===== src/rtl/arb_pkg.sv =====
// Shared types, default sizing and helpers for the round-robin arbiter.
package arb_pkg;

   typedef enum logic {
      IDLE  = 1'b0,
      GRANT = 1'b1
   } arb_state_e;

   localparam int ARB_N        = 4;
   localparam int ARB_MAX_HOLD = 8;
   localparam int ARB_CNT_W    = 8;

   function automatic int idx_width(input int n);
      return (n > 1) ? $clog2(n) : 1;
   endfunction

endpackage


===== src/rtl/rr_pick.sv =====
// Circular priority encoder: first set bit of vec scanning from start upward,
// wrapping modulo N. found is low when vec is all zeros.
module rr_pick
   import arb_pkg::*;
#(
   parameter int N     = ARB_N,
   parameter int IDX_W = idx_width(N)
) (
   input  logic [N-1:0]     vec,
   input  logic [IDX_W-1:0] start,
   output logic [IDX_W-1:0] idx,
   output logic             found
);

   logic [N-1:0]   mask_s;
   logic [2*N-1:0] dbl_s;

   // Thermometer mask selecting the positions at or above the start pointer.
   always_comb begin
      mask_s = '0;
      for (int i = 0; i < N; i++) begin
         mask_s[i] = (i >= int'(start));
      end
   end

   // Low half holds only candidates at/after start, high half the wrapped-around set,
   // so a plain lowest-bit-wins encoder over the doubled vector yields the circular winner.
   assign dbl_s = {vec, vec & mask_s};

   // Fixed-priority encoder over the doubled vector; position folds back modulo N.
   always_comb begin
      idx   = '0;
      found = 1'b0;
      for (int i = 2*N-1; i >= 0; i--) begin
         idx   = dbl_s[i] ? IDX_W'(i) : idx;
         found = found | dbl_s[i];
      end
   end

endmodule


===== src/rtl/rr_arbiter_4.sv =====
// Round-robin arbiter with grant hold and timeout-forced rotation, sharing one
// downstream configuration port among N requesters.
module rr_arbiter_4
   import arb_pkg::*;
#(
   parameter int N        = ARB_N,
   parameter int IDX_W    = idx_width(N),
   parameter int MAX_HOLD = ARB_MAX_HOLD,
   parameter int CNT_W    = ARB_CNT_W
) (
   input  logic             clk,
   input  logic             rst_n,
   input  logic [N-1:0]     req,
   output logic [N-1:0]     gnt,
   output logic [IDX_W-1:0] gnt_idx,
   output logic             gnt_valid,
   output logic             preempt
);

   localparam logic             TIMEOUT_EN = (MAX_HOLD != 0);
   localparam logic [CNT_W-1:0] HOLD_LAST  = (MAX_HOLD != 0) ? CNT_W'(MAX_HOLD - 1) : '0;
   localparam logic [CNT_W-1:0] HOLD_SAT   = '1;

   arb_state_e       state_q, state_d;
   logic [N-1:0]     gnt_q, gnt_d;
   logic [IDX_W-1:0] idx_q, idx_d;
   logic [IDX_W-1:0] ptr_q, ptr_d;
   logic [CNT_W-1:0] hold_cnt_q, hold_cnt_d;
   logic             valid_q, valid_d;
   logic             preempt_q, preempt_d;

   logic [N-1:0]     others_s;
   logic [IDX_W-1:0] req_idx_s, oth_idx_s;
   logic             req_found_s, oth_found_s;
   logic             holding_s, timeout_s;

   function automatic logic [N-1:0] onehot(input logic [IDX_W-1:0] i);
      return {{(N-1){1'b0}}, 1'b1} << i;
   endfunction

   assign others_s  = req & ~onehot(idx_q);
   assign holding_s = req[idx_q];
   assign timeout_s = TIMEOUT_EN && (hold_cnt_q == HOLD_LAST);

   rr_pick #(.N(N), .IDX_W(IDX_W)) u_pick_req (
      .vec   (req),
      .start (ptr_q),
      .idx   (req_idx_s),
      .found (req_found_s)
   );

   rr_pick #(.N(N), .IDX_W(IDX_W)) u_pick_oth (
      .vec   (others_s),
      .start (ptr_q),
      .idx   (oth_idx_s),
      .found (oth_found_s)
   );

   // Next-state, grant and hold-counter logic.
   always_comb begin
      state_d    = state_q;
      gnt_d      = gnt_q;
      idx_d      = idx_q;
      ptr_d      = ptr_q;
      hold_cnt_d = hold_cnt_q;
      preempt_d  = 1'b0;

      case (state_q)
         IDLE: begin
            if (req_found_s) begin
               state_d    = GRANT;
               gnt_d      = onehot(req_idx_s);
               idx_d      = req_idx_s;
               ptr_d      = req_idx_s + IDX_W'(1);
               hold_cnt_d = '0;
            end else begin
               state_d    = IDLE;
            end
         end
         GRANT: begin
            if (!holding_s) begin
               // A release wins over a coincident timeout, so no preempt here.
               if (oth_found_s) begin
                  gnt_d      = onehot(oth_idx_s);
                  idx_d      = oth_idx_s;
                  ptr_d      = oth_idx_s + IDX_W'(1);
                  hold_cnt_d = '0;
               end else begin
                  state_d    = IDLE;
                  gnt_d      = '0;
                  idx_d      = '0;
                  hold_cnt_d = '0;
               end
            end else if (timeout_s) begin
               if (oth_found_s) begin
                  gnt_d      = onehot(oth_idx_s);
                  idx_d      = oth_idx_s;
                  ptr_d      = oth_idx_s + IDX_W'(1);
                  hold_cnt_d = '0;
                  preempt_d  = 1'b1;
               end else begin
                  // Park on the last count so the timeout re-fires as soon as someone asks.
                  hold_cnt_d = HOLD_LAST;
               end
            end else begin
               hold_cnt_d = (hold_cnt_q == HOLD_SAT) ? hold_cnt_q : hold_cnt_q + CNT_W'(1);
            end
         end
         default: begin
            state_d    = IDLE;
            gnt_d      = '0;
            idx_d      = '0;
            hold_cnt_d = '0;
         end
      endcase

      valid_d = |gnt_d;
   end

   // State and output registers, cleared asynchronously.
   always_ff @(posedge clk or negedge rst_n) begin
      if (!rst_n) begin
         state_q    <= IDLE;
         gnt_q      <= '0;
         idx_q      <= '0;
         ptr_q      <= '0;
         hold_cnt_q <= '0;
         valid_q    <= 1'b0;
         preempt_q  <= 1'b0;
      end else begin
         state_q    <= state_d;
         gnt_q      <= gnt_d;
         idx_q      <= idx_d;
         ptr_q      <= ptr_d;
         hold_cnt_q <= hold_cnt_d;
         valid_q    <= valid_d;
         preempt_q  <= preempt_d;
      end
   end

   assign gnt       = gnt_q;
   assign gnt_idx   = idx_q;
   assign gnt_valid = valid_q;
   assign preempt   = preempt_q;

endmodule


===== config.mk =====
export PLATFORM = asap7
export DESIGN_NAME = rr_arbiter_4
export DESIGN_NICKNAME = d
export VERILOG_FILES = /design/src/rtl/arb_pkg.sv /design/src/rtl/rr_pick.sv /design/src/rtl/rr_arbiter_4.sv
export SDC_FILE = /design/constraint.sdc
export NUM_CORES = 1
export LEC_CHECK = 0
export BUFFER_PORTS_ARGS = -buffer_cell BUFx2_ASAP7_75t_R
export CORE_ASPECT_RATIO = 0.8
export CORE_MARGIN = 0.75
export CORE_UTILIZATION = 56
export CORNER = TC
export CTS_BUF_LIST = BUFx4_ASAP7_75t_R BUFx8_ASAP7_75t_R BUFx16f_ASAP7_75t_R
export DETAILED_ROUTE_END_ITERATION = 12
export PLACE_DENSITY = 0.77
export SLEW_MARGIN = 20
export SYNTH_ARGS = -nofsm -noshare
export SYNTH_HDL_FRONTEND = slang
export SYNTH_SLANG_ARGS = --single-unit

===== constraint.sdc =====
# times in ps, capacitances in fF
create_clock -name clk -period 360 [get_ports clk]
set_input_delay 54 -clock clk [delete_from_list [all_inputs] [get_ports clk]]
set_output_delay 54 -clock clk [all_outputs]
set_load 1 [all_outputs]

# ---- Word level (Yosys, flattened, before mapping)
# Cells that the tools add are included.
dict set report word_totals {
  ff_bits 19
  word_cells 94
  input_bits 6
}
dict set report op_classes {
  n_eq_ne 6
  reduce_logical 4
  n_shift 3
  n_lt_le_gt_ge 4
  bitwise_logic 19
  n_mux 48
  n_addsub 3
}
# operator n
set ops {}
lappend ops {{$mux W2} 25}
lappend ops {{$mux W8} 4}
lappend ops {{$mux W4} 5}
lappend ops {{$pmux W8 S2} 1}
lappend ops {{$or A1 B1 Y1} 14}
lappend ops {{$and A4 B4 Y4} 3}
lappend ops {{$shl A1 B2 Y4 const A} 3}
lappend ops {{$add A8 B1 Y8 const B} 1}
lappend ops {{$eq A8 B3 Y1 const B} 1}
lappend ops {{$eq A8 B8 Y1 const B} 1}
lappend ops {{$pmux W2 S2} 2}
lappend ops {{$pmux W4 S2} 1}
lappend ops {{$mux W1} 7}
lappend ops {{$add A2 B1 Y2 const B} 2}
lappend ops {{$ge A1 B2 Y1 const A} 2}
lappend ops {{$ne A4 B4 Y1 const B} 1}
lappend ops {{$not A4 Y4} 1}
lappend ops {{$reduce_and A2 Y1} 2}
lappend ops {{$reduce_or A4 Y1} 1}
lappend ops {{$lt A2 B3 Y1 const B} 1}
lappend ops {{$mux W3} 1}
lappend ops {{$ne A3 B2 Y1 const B} 1}
lappend ops {{$ne A3 B3 Y1 const B} 1}
lappend ops {{$reduce_and A3 Y1} 1}
lappend ops {{5 further kinds} 5}

# ---- Longest topological paths before layout
# Gate-level depths: netlist of the first run.
dict set report depth {
  ltp_word 17
  mapped_depth 9
  depth_no_buf 7
}

# ---- Modules after synthesis
# From an unflattened synthesis of the first run, not the netlist that was laid out.
dict set report hier_totals {
  hier_cells 190
  area_unflattened_um2 23.620
}
# module cells_per_inst instances seq_area_each_um2 area_each_um2
set modules_own_cells {}
lappend modules_own_cells {rr_arbiter_4 160 1 7.203 20.966}
lappend modules_own_cells {rr_pick 15 2 0.000 1.327}

# ---- Worst setup path after synthesis of the first run
# Ideal clock, no wire load.
dict set report synth_path {
  path_kind {reg-to-reg}
  startpoint {register idx_q[1] (netlist: gnt_idx[1])}
  endpoint {register hold_cnt_q[4]}
  slack_ps 45.1
  stages_incl_launch_ff 10
  arrival_ps 286.5
  period_less_slack_ps 314.9
  n_path_buf 3
  path_cell_list {DFFASRHQNx1 BUFx12f NAND2x1 OA211x2 OR3x1 BUFx3 OA21x2 BUFx2 OA21x2 OAI22x1}
}
dict set report synth_via {
  elab_chain_len 4
}
# element line_no
set synth_rtl {}
lappend synth_rtl {{from (decl)} rr_arbiter_4.sv:26} ;# logic [IDX_W-1:0] idx_q, idx_d;
lappend synth_rtl {{from (signal assigned)} rr_arbiter_4.sv:133} ;# idx_q <= idx_d;
lappend synth_rtl {{$bmux W1 S2 *} rr_arbiter_4.sv:42} ;# assign holding_s = req[idx_q];
lappend synth_rtl {{$mux W1 (implied by the code) *} rr_arbiter_4.sv:42}
lappend synth_rtl {{$ne A4 B4 Y1 (no source line) or $mux W8 (tied branches)} --}
lappend synth_rtl {{$reduce_and A2 Y1 (no source line) or $pmux W8 S2 (tied branches)} --}
lappend synth_rtl {{to (signal assigned)} rr_arbiter_4.sv:135} ;# hold_cnt_q <= hold_cnt_d;
lappend synth_rtl {{to (decl)} rr_arbiter_4.sv:28} ;# logic [CNT_W-1:0] hold_cnt_q, hold_cnt_d;
# Mark *: on every way between the ends. The rest lies on a longest branch, timed or not. The select of a mux whose other input is x is not followed.
# A chain may end at the register's enable or synchronous reset.

# ---- Worst setup path in the final report of the first run
dict set report layout_path {
  startpoint {register idx_q[0] (netlist: gnt_idx[0])}
  endpoint {register valid_q (netlist: gnt_valid)}
}
dict set report layout_via {
  elab_chain_len 17
}
# element line_no
set layout_rtl {}
lappend layout_rtl {{$shl A1 B2 Y4} rr_arbiter_4.sv:38} ;# return {{(N-1){1'b0}}, 1'b1} << i;
lappend layout_rtl {{$not A4 Y4} rr_arbiter_4.sv:41} ;# assign others_s = req & ~onehot(idx_q);
lappend layout_rtl {{$and A4 B4 Y4} rr_arbiter_4.sv:41}
lappend layout_rtl {{$mux W2 (8 in a row)} rr_pick.sv:35} ;# idx = dbl_s[i] ? IDX_W'(i) : idx;
lappend layout_rtl {{$shl A1 B2 Y4} rr_arbiter_4.sv:38}
lappend layout_rtl {{$mux W4} rr_arbiter_4.sv:95} ;# if (oth_found_s) begin
lappend layout_rtl {{$mux W4} rr_arbiter_4.sv:94} ;# end else if (timeout_s) begin
lappend layout_rtl {{$mux W4 *} rr_arbiter_4.sv:81} ;# if (!holding_s) begin
lappend layout_rtl {{$pmux W4 S2 *} rr_arbiter_4.sv:68} ;# case (state_q)
lappend layout_rtl {{net gnt_d[0]} rr_arbiter_4.sv:25} ;# logic [N-1:0] gnt_q, gnt_d;
lappend layout_rtl {{$reduce_or A4 Y1 *} rr_arbiter_4.sv:117} ;# valid_d = |gnt_d;
lappend layout_rtl {{net valid_d} rr_arbiter_4.sv:29} ;# logic valid_q, valid_d;
lappend layout_rtl {{to (signal assigned)} rr_arbiter_4.sv:136} ;# valid_q <= valid_d;
lappend layout_rtl {{to (decl)} rr_arbiter_4.sv:29}
# The timed path passes the listed nets; every way through them passes the cells marked *. The select of a mux whose other input is x is not followed.

==> results of run 1 <==
[synth_stat cells (all sizes together), types with 2 or more instances]
library cell / n / area [um2]
AO32: 5 / 0.5832
AOI21: 6 / 0.6998
NAND2: 16 / 1.458
AND3: 6 / 0.5249
NOR2: 8 / 0.6998
OA211: 5 / 0.5832
INV: 23 / 1.094
AO21: 16 / 1.414
OR3: 7 / 0.6124
BUF: 14 / 1.458
NOR3: 2 / 0.3208
OAI21: 6 / 0.6998
AND2: 3 / 0.2624
OA21: 17 / 1.735
DFFASRHQN: 19 / 7.203
OR2: 5 / 0.4374
OR4: 3 / 0.3062
OAI22: 6 / 0.8748
[layout make-up]
| class | count | area share (%) |
|---|---|---|
| tap | 40 | 4.756 |
| sequential | 19 | 29.37 |
| tie | 19 | 3.389 |
| timing repair buffer | 18 | 5.648 |
| multi-input combinational | 119 | 50.71 |
| clock buffer | 4 | 1.665 |
| inverter | 23 | 4.459 |
[report_power, final]
group / switching [mW] / total [mW] / internal (mW) / leakage, nW
combinational: 0.141 / 0.263 / 0.122 / 13.1
sequential: 0.0253 / 0.105 / 0.0799 / 3.07
clock: 0.0182 / 0.0382 / 0.0200 / 0.477
[sequential cells by signal, summed over array words and instances, names as in the netlist]
| signal | count |
|---|---|
| gnt | 4 |
| gnt_idx | 2 |
| gnt_valid | 1 |
| hold_cnt_q | 8 |
| preempt | 1 |
| ptr_q | 2 |
| state_q | 1 |
[metrics by stage]
stage | power (mW) | cell area (um2) | utilization (%) | setup WS, ps
finish | 0.4064 | 24.52 | 64.69 | 18.71
global route | 0.4234 | 24.52 | 64.69 | 11.44
CTS | 0.4053 | 24.52 | 64.69 | 21.31
detailed placement | 0.3671 | 24.12 | 63.62 | 25.83
global placement | 0.3624 | 24.12 | 63.62 | 30.52
floorplan | 0.3441 | 23.02 | - | 45.12
[how the worst max path moves through the flow]
| stage | slack, ps | cells past startpoint | endpoint |
|---|---|---|---|
| floorplan | 45 | 9 | hold_cnt_q[4]$_DFFE_PN0P_ |
| global placement | 31 | 7 | gnt_valid$_DFF_PN0_ |
| detailed placement | 26 | 7 | gnt_valid$_DFF_PN0_ |
| CTS | 21 | 7 | gnt_valid$_DFF_PN0_ |
| global route | 11 | 7 | gnt_valid$_DFF_PN0_ |
| finish | 19 | 7 | gnt_valid$_DFF_PN0_ |
[routing by layer]
layer  routed length (um)  GRT usage (%)  vias to the layer above
M1                      -              -                      645
M2                    155          22.77                      931
M3                    195          16.73                      121
M4                     45          3.047                       12
M5                      4         0.9538                        0
M6                      0              0                        0
M7                      0              0                        -
[logic make-up after synthesis]
group | share of synthesized area [%]
simple gates | 22.49
buf+inv | 11.48
other cells | 0.1967
flops | 32.39
compound gates | 33.44
==> reports/metrics.cfg, run 1 <==
[critical_path]
crit_type=flop to flop
path_cells=BUFx3, OA21x2, OA211x2, OR3x1, AO32x1, AO21x2, OR4x1
worstSetupStartpointType=flop
critical_path_buf_inv_count=1
worstPathRequired_ps=405
reg2reg_slack_ps=19
worstSetupEndpointType=flop
worst_path_largest_cell_delay_ps=97
crit_family=compound AO/OA/AOI/OAI gates
cp.arrival_ps=387
crit_start=gnt_idx[0]$_DFFE_PN0P_
r2r-start=gnt_idx[0]$_DFFE_PN0P_
crit_fanout=9
cpMaxStageDelayCell=DFFASRHQNx1
reg2regPathDepth=7
rr_endpoint=gnt_valid$_DFF_PN0_

[global_route]
overflow=0
grt_start_max_net_pins=20
track_usage_pct=8.867
grt_first_pass_wirelength_um=688
grt_pass1_vias=1533

[routing]
viasPerCell=7.062
ant_nets=0
wire_per_inst_um=1.653
first_pass_iters=4
drt_wl_total_um=400
drc=0
drt_iter0_markers=15
vias=1709

[clock_tree]
cts_tree=built
root_buffer=BUFx4
clockBufferDepth=2
cts_made_buffers=3
holdBufCountCts=0
clk_latency_ps=52
cts.clk_slew.worst_paths_ps=21
clock_sinks=19
postCtsSetupBuffers=0
cts_resized=0
htree_levels=1

[worst_hold_path]
hold_class=input pin to asynchronous set/reset pin

[place]
place_congestion=0.5534
place.port_buffers=13
dp_cells=238
dp_hpwl_um=316.2

[timing]
relSlewSlack_pct=70.66
finalSetupTns_ps=0
timing.fmax_mhz=2930
report.final.slew_viol_count=0
fin_skew_ps=3.479
rsz0062_at_grt=no
fin_hold_ws_ps=7.446
period_minus_slack_ps=341.3
period_share_pct=94.80
setup_violations=0
hold_viol_final=0
tightest_slew_ps=93.90

[cells_and_area]
fillers=203
final_cell_mix=20 x INVx1, 19 x DFFASRHQNx1, 19 x TIEHIx1, 17 x OA21x2
multiInputGateArea_um2=12.44
area_growth_pct=10.29
final_common_cell=INVx1
final_cells=242
ff_latch_area_um2=7.203
final_nets=209
drive_gt1_share_pct=28.71
diodes=0

[logic_synthesis]
ys_ff_latch=19
syn-instance-count=176
ys.flop_type=DFFASRHQNx1
seq_area_frac_synth_pct=32.39
synthArstFlopShare_pct=100.0
yosys_warnings=1
synth.cell_area_um2=22.24
syn_avg_cell_area_um2=0.1263
ys_types=35

[floorplan]
core_area_um2=37.91
die_w_um=8.544
die_y_um=7.135
fp.dieArea_um2=60.96
pin_count=14
initial_core_util_pct=58.66
rows=20

[power]
p_per_area_nw_per_um2=16570
p_leak_nw=16.62
ir_drop_uv=4060

[status]
status=completed

[flow_run]
maxCapViolations=0

No activity file was read; power rests on OpenSTA's default activity.
==> run 2: changes to the inputs <==
--- a/config.mk
+++ b/config.mk
@@ -7,7 +7,7 @@
 export LEC_CHECK = 0
 export BUFFER_PORTS_ARGS = -buffer_cell BUFx2_ASAP7_75t_R
 export CORE_ASPECT_RATIO = 0.8
-export CORE_MARGIN = 0.75
+export CORE_MARGIN = 2
 export CORE_UTILIZATION = 56
 export CORNER = TC
 export CTS_BUF_LIST = BUFx4_ASAP7_75t_R BUFx8_ASAP7_75t_R BUFx16f_ASAP7_75t_R
==> run 2 against run 1 <==
Clock power fell by 7.3%. Sequential share of layout area rose by 0.16 points. Final area fell by 0.54%. Wire length rose by 6.3%. Register-to-register slack barely moved. Worst hold slack got worse by 0.076 ps. Highest routed layer unchanged.
==> reports/metrics.cfg, run 2 (synthesis gave the netlist of run 1 again) <==
[timing]
finalSetupTns_ps=0  ; unchanged
relSlewSlack_pct=70.69  ; about the same
setup_violations=0  ; unchanged
hold_viol_final=0  ; unchanged
tightest_slew_ps=93.79  ; -0.1149 ps
fin_skew_ps=3.264  ; -0.2150 ps
period_minus_slack_ps=341.0  ; -0.3343 ps
timing.fmax_mhz=2933  ; about the same
rsz0062_at_grt=no
period_share_pct=94.71  ; about the same
report.final.slew_viol_count=0  ; unchanged

[critical_path]
reg2reg_slack_ps=19  ; about the same
path_cells=BUFx3, OA21x2, OA211x2, OR3x1, AO32x1, AO21x2, OR4x1
crit_fanout=9  ; unchanged
crit_cells=7  ; unchanged
worstSetupEndpointType=flop
crit_start=gnt_idx[0]$_DFFE_PN0P_
worstPathRequired_ps=407  ; +2 ps
crit_family=compound AO/OA/AOI/OAI gates
cp.arrival_ps=388  ; about the same
critical_path_buf_inv_count=1  ; unchanged
worstSetupStartpointType=flop
worst_path_largest_cell_delay_ps=97  ; about the same
endpoint=gnt_valid$_DFF_PN0_
crit_type=flop to flop
cpMaxStageDelayCell=DFFASRHQNx1
reg2regPathDepth=7  ; unchanged
r2r-start=gnt_idx[0]$_DFFE_PN0P_
rr_endpoint=gnt_valid$_DFF_PN0_

[power]
p_leak_nw=16.43  ; -1.1%
p_per_area_nw_per_um2=16480  ; -0.53%
ir_drop_uv=4054  ; -0.16%

[routing]
viasPerCell=7.017  ; -0.64%
dr_wl_m3_um=202  ; +3.6%
wire_per_inst_um=1.763  ; +6.7%
drc=0  ; unchanged
drt_wl_total_um=425  ; +6.3%
first_pass_iters=3  ; -1
wl_m2_um=152  ; -1.9%
drt_iter0_markers=49  ; +34
ant_nets=0  ; unchanged
m4_length_um=58  ; +29%
vias=1691  ; -1.1%

[clock_tree]
postCtsSetupBuffers=0  ; unchanged
clockBufferDepth=2  ; unchanged
htree_levels=1  ; unchanged
clock_sinks=19  ; unchanged
root_buffer=BUFx4
cts_made_buffers=3  ; unchanged
clk_latency_ps=52  ; about the same
cts.clk_slew.worst_paths_ps=21  ; about the same
cts_resized=0  ; unchanged
cts_tree=built
holdBufCountCts=0  ; unchanged

[floorplan]
fp.dieArea_um2=106.4  ; +75%
core_area_um2=37.62  ; -0.77%
die_y_um=9.635  ; +35%
rows=20  ; unchanged
die_w_um=11.04  ; +29%
initial_core_util_pct=59.11  ; +0.46 points
pin_count=14  ; unchanged

[place]
dp_hpwl_um=335.4  ; +6.1%
place.port_buffers=13  ; unchanged
place_congestion=0.5627  ; +1.7%
place_area_um2=24.03  ; -0.36%

[global_route]
grt_pass1_vias=1560  ; +1.8%
track_usage_pct=4.968  ; -3.9 points
overflow=0  ; unchanged
grt_first_pass_wirelength_um=707  ; +2.8%
grt_start_max_net_pins=20  ; unchanged

[cells_and_area]
final_common_cell=INVx1
final_nets=208  ; -0.48%
area_growth_pct=9.702
final_cell_mix=20 x INVx1, 19 x DFFASRHQNx1, 19 x TIEHIx1, 17 x OA21x2
stdcell_area_um2=24.39  ; -0.54%
drive_gt1_share_pct=28.36  ; -0.35 points
largest-register=hold_cnt_q
diodes=0  ; unchanged
largest_reg_flops=8  ; unchanged

[flow_run]
maxCapViolations=0  ; unchanged

[status]
status=completed

[worst_hold_path]
hold_class=input pin to asynchronous set/reset pin

-- run 2: cell types whose count changed in the layout (fill, tap and decap cells not counted) --
cell,previous run,this run
BUFx3,5,4
BUFx4,4,3
INVx2,2,3
-- run 2: metal layers --
| layer | up-vias | track usage, % | share of wire [%] |
|---|---|---|---|
| M7 | - | 0 | 0 |
| M6 | 0 | 0 | 0 |
| M5 | 0 | 1.125 | 2.4 |
| M4 | 13 | 2.132 | 14 |
| M3 | 129 | 9.599 | 48 |
| M2 | 906 | 11.29 | 36 |
| M1 | 643 | - | - |
-- run 2: worst reg2reg max path: stages (launching register included) --
cell and delay [ps]:
DFFASRHQNx1 97, BUFx3 40, OA21x2 27, OA211x2 36
OR3x1 33, AO32x1 37, AO21x2 29, OR4x1 37
-- run 2: worst min path at each step --
stage                                   start                        end
finish                                  rst_n  hold_cnt_q[5]$_DFFE_PN0P_
global route                            rst_n  hold_cnt_q[5]$_DFFE_PN0P_
floorplan                               rst_n           gnt[0]$_DFF_PN0_
detailed placement  hold_cnt_q[6]$_DFFE_PN0P_  hold_cnt_q[6]$_DFFE_PN0P_
global placement    hold_cnt_q[6]$_DFFE_PN0P_  hold_cnt_q[6]$_DFFE_PN0P_
CTS                                     rst_n  hold_cnt_q[5]$_DFFE_PN0P_
-- run 2: cell type report --
type                       instances  area [um2]
clock buffer                       3      0.3062
clock inverter                     1     0.05832
fill                             207       13.22
inverter                          23       1.094
multi-input combinational        119       12.44
sequential                        19       7.203
tap                               40       1.166
tie                               19      0.8311
timing repair buffer              17       1.298
-- run 2: through the flow --
step | instances | setup WS [ps] | utilization (%) | hold WS (ps) | total power, mW
after floorplan | 194 | 45.12 | - | 32.84 | 0.3441
after global placement | 237 | 30.25 | 63.88 | 62.03 | 0.3612
after detailed placement | 237 | 26.52 | 63.88 | 63.25 | 0.3664
after CTS | 241 | 23.35 | 64.85 | 9.922 | 0.4020
after global routing | 241 | 15.87 | 64.85 | 9.049 | 0.4181
final | 241 | 19.05 | 64.85 | 7.371 | 0.4021
-- run 2: power by group --
part | leakage, nW | switching [mW] | internal [mW] | total [mW]
Sequential | 3.07 | 0.0258 | 0.0799 | 0.106
Clock | 0.409 | 0.0195 | 0.0158 | 0.0354
Combinational | 13.0 | 0.141 | 0.120 | 0.261
==> run 3: changes to the inputs <==
--- a/config.mk
+++ b/config.mk
@@ -12,7 +12,7 @@
 export CORNER = TC
 export CTS_BUF_LIST = BUFx4_ASAP7_75t_R BUFx8_ASAP7_75t_R BUFx16f_ASAP7_75t_R
 export DETAILED_ROUTE_END_ITERATION = 12
-export PLACE_DENSITY = 0.77
+export PLACE_DENSITY = 0.73
 export SLEW_MARGIN = 20
 export SYNTH_ARGS = -nofsm -noshare
 export SYNTH_HDL_FRONTEND = slang
==> constraint.sdc (replaced) <==
# times in ps, capacitances in fF
create_clock -name clk -period 360 [get_ports clk]
set_input_delay 54 -clock clk [delete_from_list [all_inputs] [get_ports clk]]
set_output_delay 54 -clock clk [all_outputs]
set_load 2 [all_outputs]
==> run 3 against run 2 <==
Via count down 1.2%. Power up 0.76%. Clock-buffer cell count unchanged. Final area unchanged. First-iteration DRC count down 37%.
==> reports/metrics.cfg, run 3 (synthesis gave the netlist of run 1 again) <==
[status]
status=completed

[routing]
drt_iter0_markers=31  ; -37%
viasPerCell=6.934  ; -1.2%
wire_per_inst_um=1.697  ; -3.8%
m4_length_um=48  ; -17%
dr_wl_m3_um=192  ; -5.0%
first_pass_iters=2  ; -1
drc=0  ; unchanged
drt_wl_total_um=409  ; -3.8%
dr.max_layer_used=M5
vias=1671  ; -1.2%
ant_nets=0  ; unchanged
wl_m2_um=160  ; +5.3%

[worst_hold_path]
hold_class=input pin to asynchronous set/reset pin

[flow_run]
maxCapViolations=0  ; unchanged

[clock_tree]
root_buffer=BUFx4
cts_made_buffers=3  ; unchanged
cts.clk_slew.worst_paths_ps=22  ; about the same
clockBufferDepth=2  ; unchanged
htree_levels=1  ; unchanged
cts_tree=built
clk_latency_ps=52  ; about the same
postCtsSetupBuffers=0  ; unchanged
clock_sinks=19  ; unchanged
cts_resized=0  ; unchanged
holdBufCountCts=0  ; unchanged

[power]
switching_share_pct=46.71  ; +0.38 points
combPwrFrac_pct=66.4  ; +1.5 points
p_leak_nw=16.43  ; unchanged
p_clk_share_pct=8.6  ; -0.2 points
power_mw=0.4051  ; +0.76%
ir_drop_uv=4757  ; +17%
p_per_area_nw_per_um2=16610  ; +0.76%
seqPwrFrac_pct=25.0  ; -1.3 points
p_int_mw=0.2159  ; about the same
p_sw_mw=0.1893  ; +1.6%

[global_route]
overflow=0  ; unchanged
grt_start_max_net_pins=20  ; unchanged
grt_pass1_vias=1473  ; -5.6%
track_usage_pct=4.876  ; -0.092 points
grt_first_pass_wirelength_um=684  ; -3.3%

[timing]
relSlewSlack_pct=74.21  ; +3.5 points
timing.fmax_mhz=3087  ; +5.3%
setup_violations=0  ; unchanged
rsz0062_at_grt=no
setup_slack_ps=36.09  ; +17.05 ps
period_share_pct=89.97  ; -4.7 points
hold_viol_final=0  ; unchanged
tightest_slew_ps=82.52  ; -11.27 ps
finalSetupTns_ps=0  ; unchanged
report.final.slew_viol_count=0  ; unchanged
fin_skew_ps=3.249  ; -0.01446 ps
period_minus_slack_ps=323.9  ; -17.05 ps

[floorplan]
rows=20  ; unchanged
die_y_um=9.635  ; unchanged
die_w_um=11.04  ; unchanged
pin_count=14  ; unchanged
core_area_um2=37.62  ; unchanged
initial_core_util_pct=59.11  ; unchanged
fp.dieArea_um2=106.4  ; unchanged

[cells_and_area]
largest_reg_flops=8  ; unchanged
fillers=196  ; -5.3%
ff_latch_area_um2=7.203  ; unchanged
area_growth_pct=9.702  ; unchanged
multiInputGateArea_um2=12.44  ; unchanged
final_cell_mix=20 x INVx1, 19 x DFFASRHQNx1, 19 x TIEHIx1, 17 x OA21x2
drive_gt1_share_pct=28.36  ; unchanged
final_nets=208  ; unchanged
largest-register=hold_cnt_q
final_common_cell=INVx1
diodes=0  ; unchanged

[critical_path]
reg2reg_slack_ps=36  ; +17 ps
crit_fanout=11  ; +2
cp.arrival_ps=370  ; -18 ps
worstSetupStartpointType=flop
crit_type=flop to flop
worstSetupEndpointType=flop
worstPathRequired_ps=406  ; about the same

[place]
place.port_buffers=13  ; unchanged
place_congestion=0.5369  ; -4.6%
dp_slack_ps=40.89  ; +14.37 ps
dp_hpwl_um=324.6  ; -3.2%

==> run 3: cell type report <==
| cell class | instances | share of cell area [%] |
|---|---|---|
| tie cells | 19 | 3.407 |
| multi-input cells | 119 | 50.99 |
| inverters | 23 | 4.483 |
| repair buffers | 17 | 5.320 |
| well taps | 40 | 4.782 |
| flip-flops and latches | 19 | 29.53 |
| clock inverters | 1 | 0.2391 |
| clock buffers | 3 | 1.255 |
==> run 3: worst max-delay path, stage by stage, from the launching register on <==
cell and delay [ps]:
DFFASRHQNx1 57, BUFx3 34, NAND2x2 21, OA21x2 28
OA211x2 38, OR3x1 33, AO32x1 36, AO21x2 29
OR4x1 37
==> run 3: final timing paths <==
check,depth (start not counted),from,end
hold reg to reg,1,hold_cnt_q[6]$_DFFE_PN0P_,hold_cnt_q[6]$_DFFE_PN0P_
setup reg to reg,8,gnt_idx[1]$_DFFE_PN0P_,gnt_valid$_DFF_PN0_
hold / removal,1,rst_n,preempt$_DFF_PN0_
setup / recovery,8,gnt_idx[1]$_DFFE_PN0P_,gnt_valid$_DFF_PN0_
min in group clk,2,req[2],state_q$_DFF_PN0_
max in group asynchronous,1,rst_n,hold_cnt_q[3]$_DFFE_PN0P_
==> run 3: metal layers <==
layer | up-vias | GRT usage [%]
M4 | 10 | 1.870
M2 | 910 | 11.76
M7 | - | 0
M1 | 643 | -
M6 | 0 | 0
M5 | 0 | 0.9241
M3 | 108 | 9.121
==> run 3: power by group through the flow <==
stage,Sequential [mW],Combinational [mW],Clock [mW]
2_1_floorplan,0.0939,0.254,0
3_3_place_gp,0.102,0.266,0
3_5_place_dp,0.102,0.267,0
4_1_cts,0.101,0.268,0.0357
5_1_grt,0.102,0.283,0.0372
6_report,0.101,0.269,0.0349
==> run 3: through the flow <==
stage	util, %	hold slack (ps)	std cells	instance area (um2)
after floorplan	-	32.84	194	23.02
after global placement	63.88	62.58	237	24.03
after global routing	64.85	10.25	241	24.39
after detailed placement	63.88	64.64	237	24.03
after CTS	64.85	9.115	241	24.39
final	64.85	6.801	241	24.39
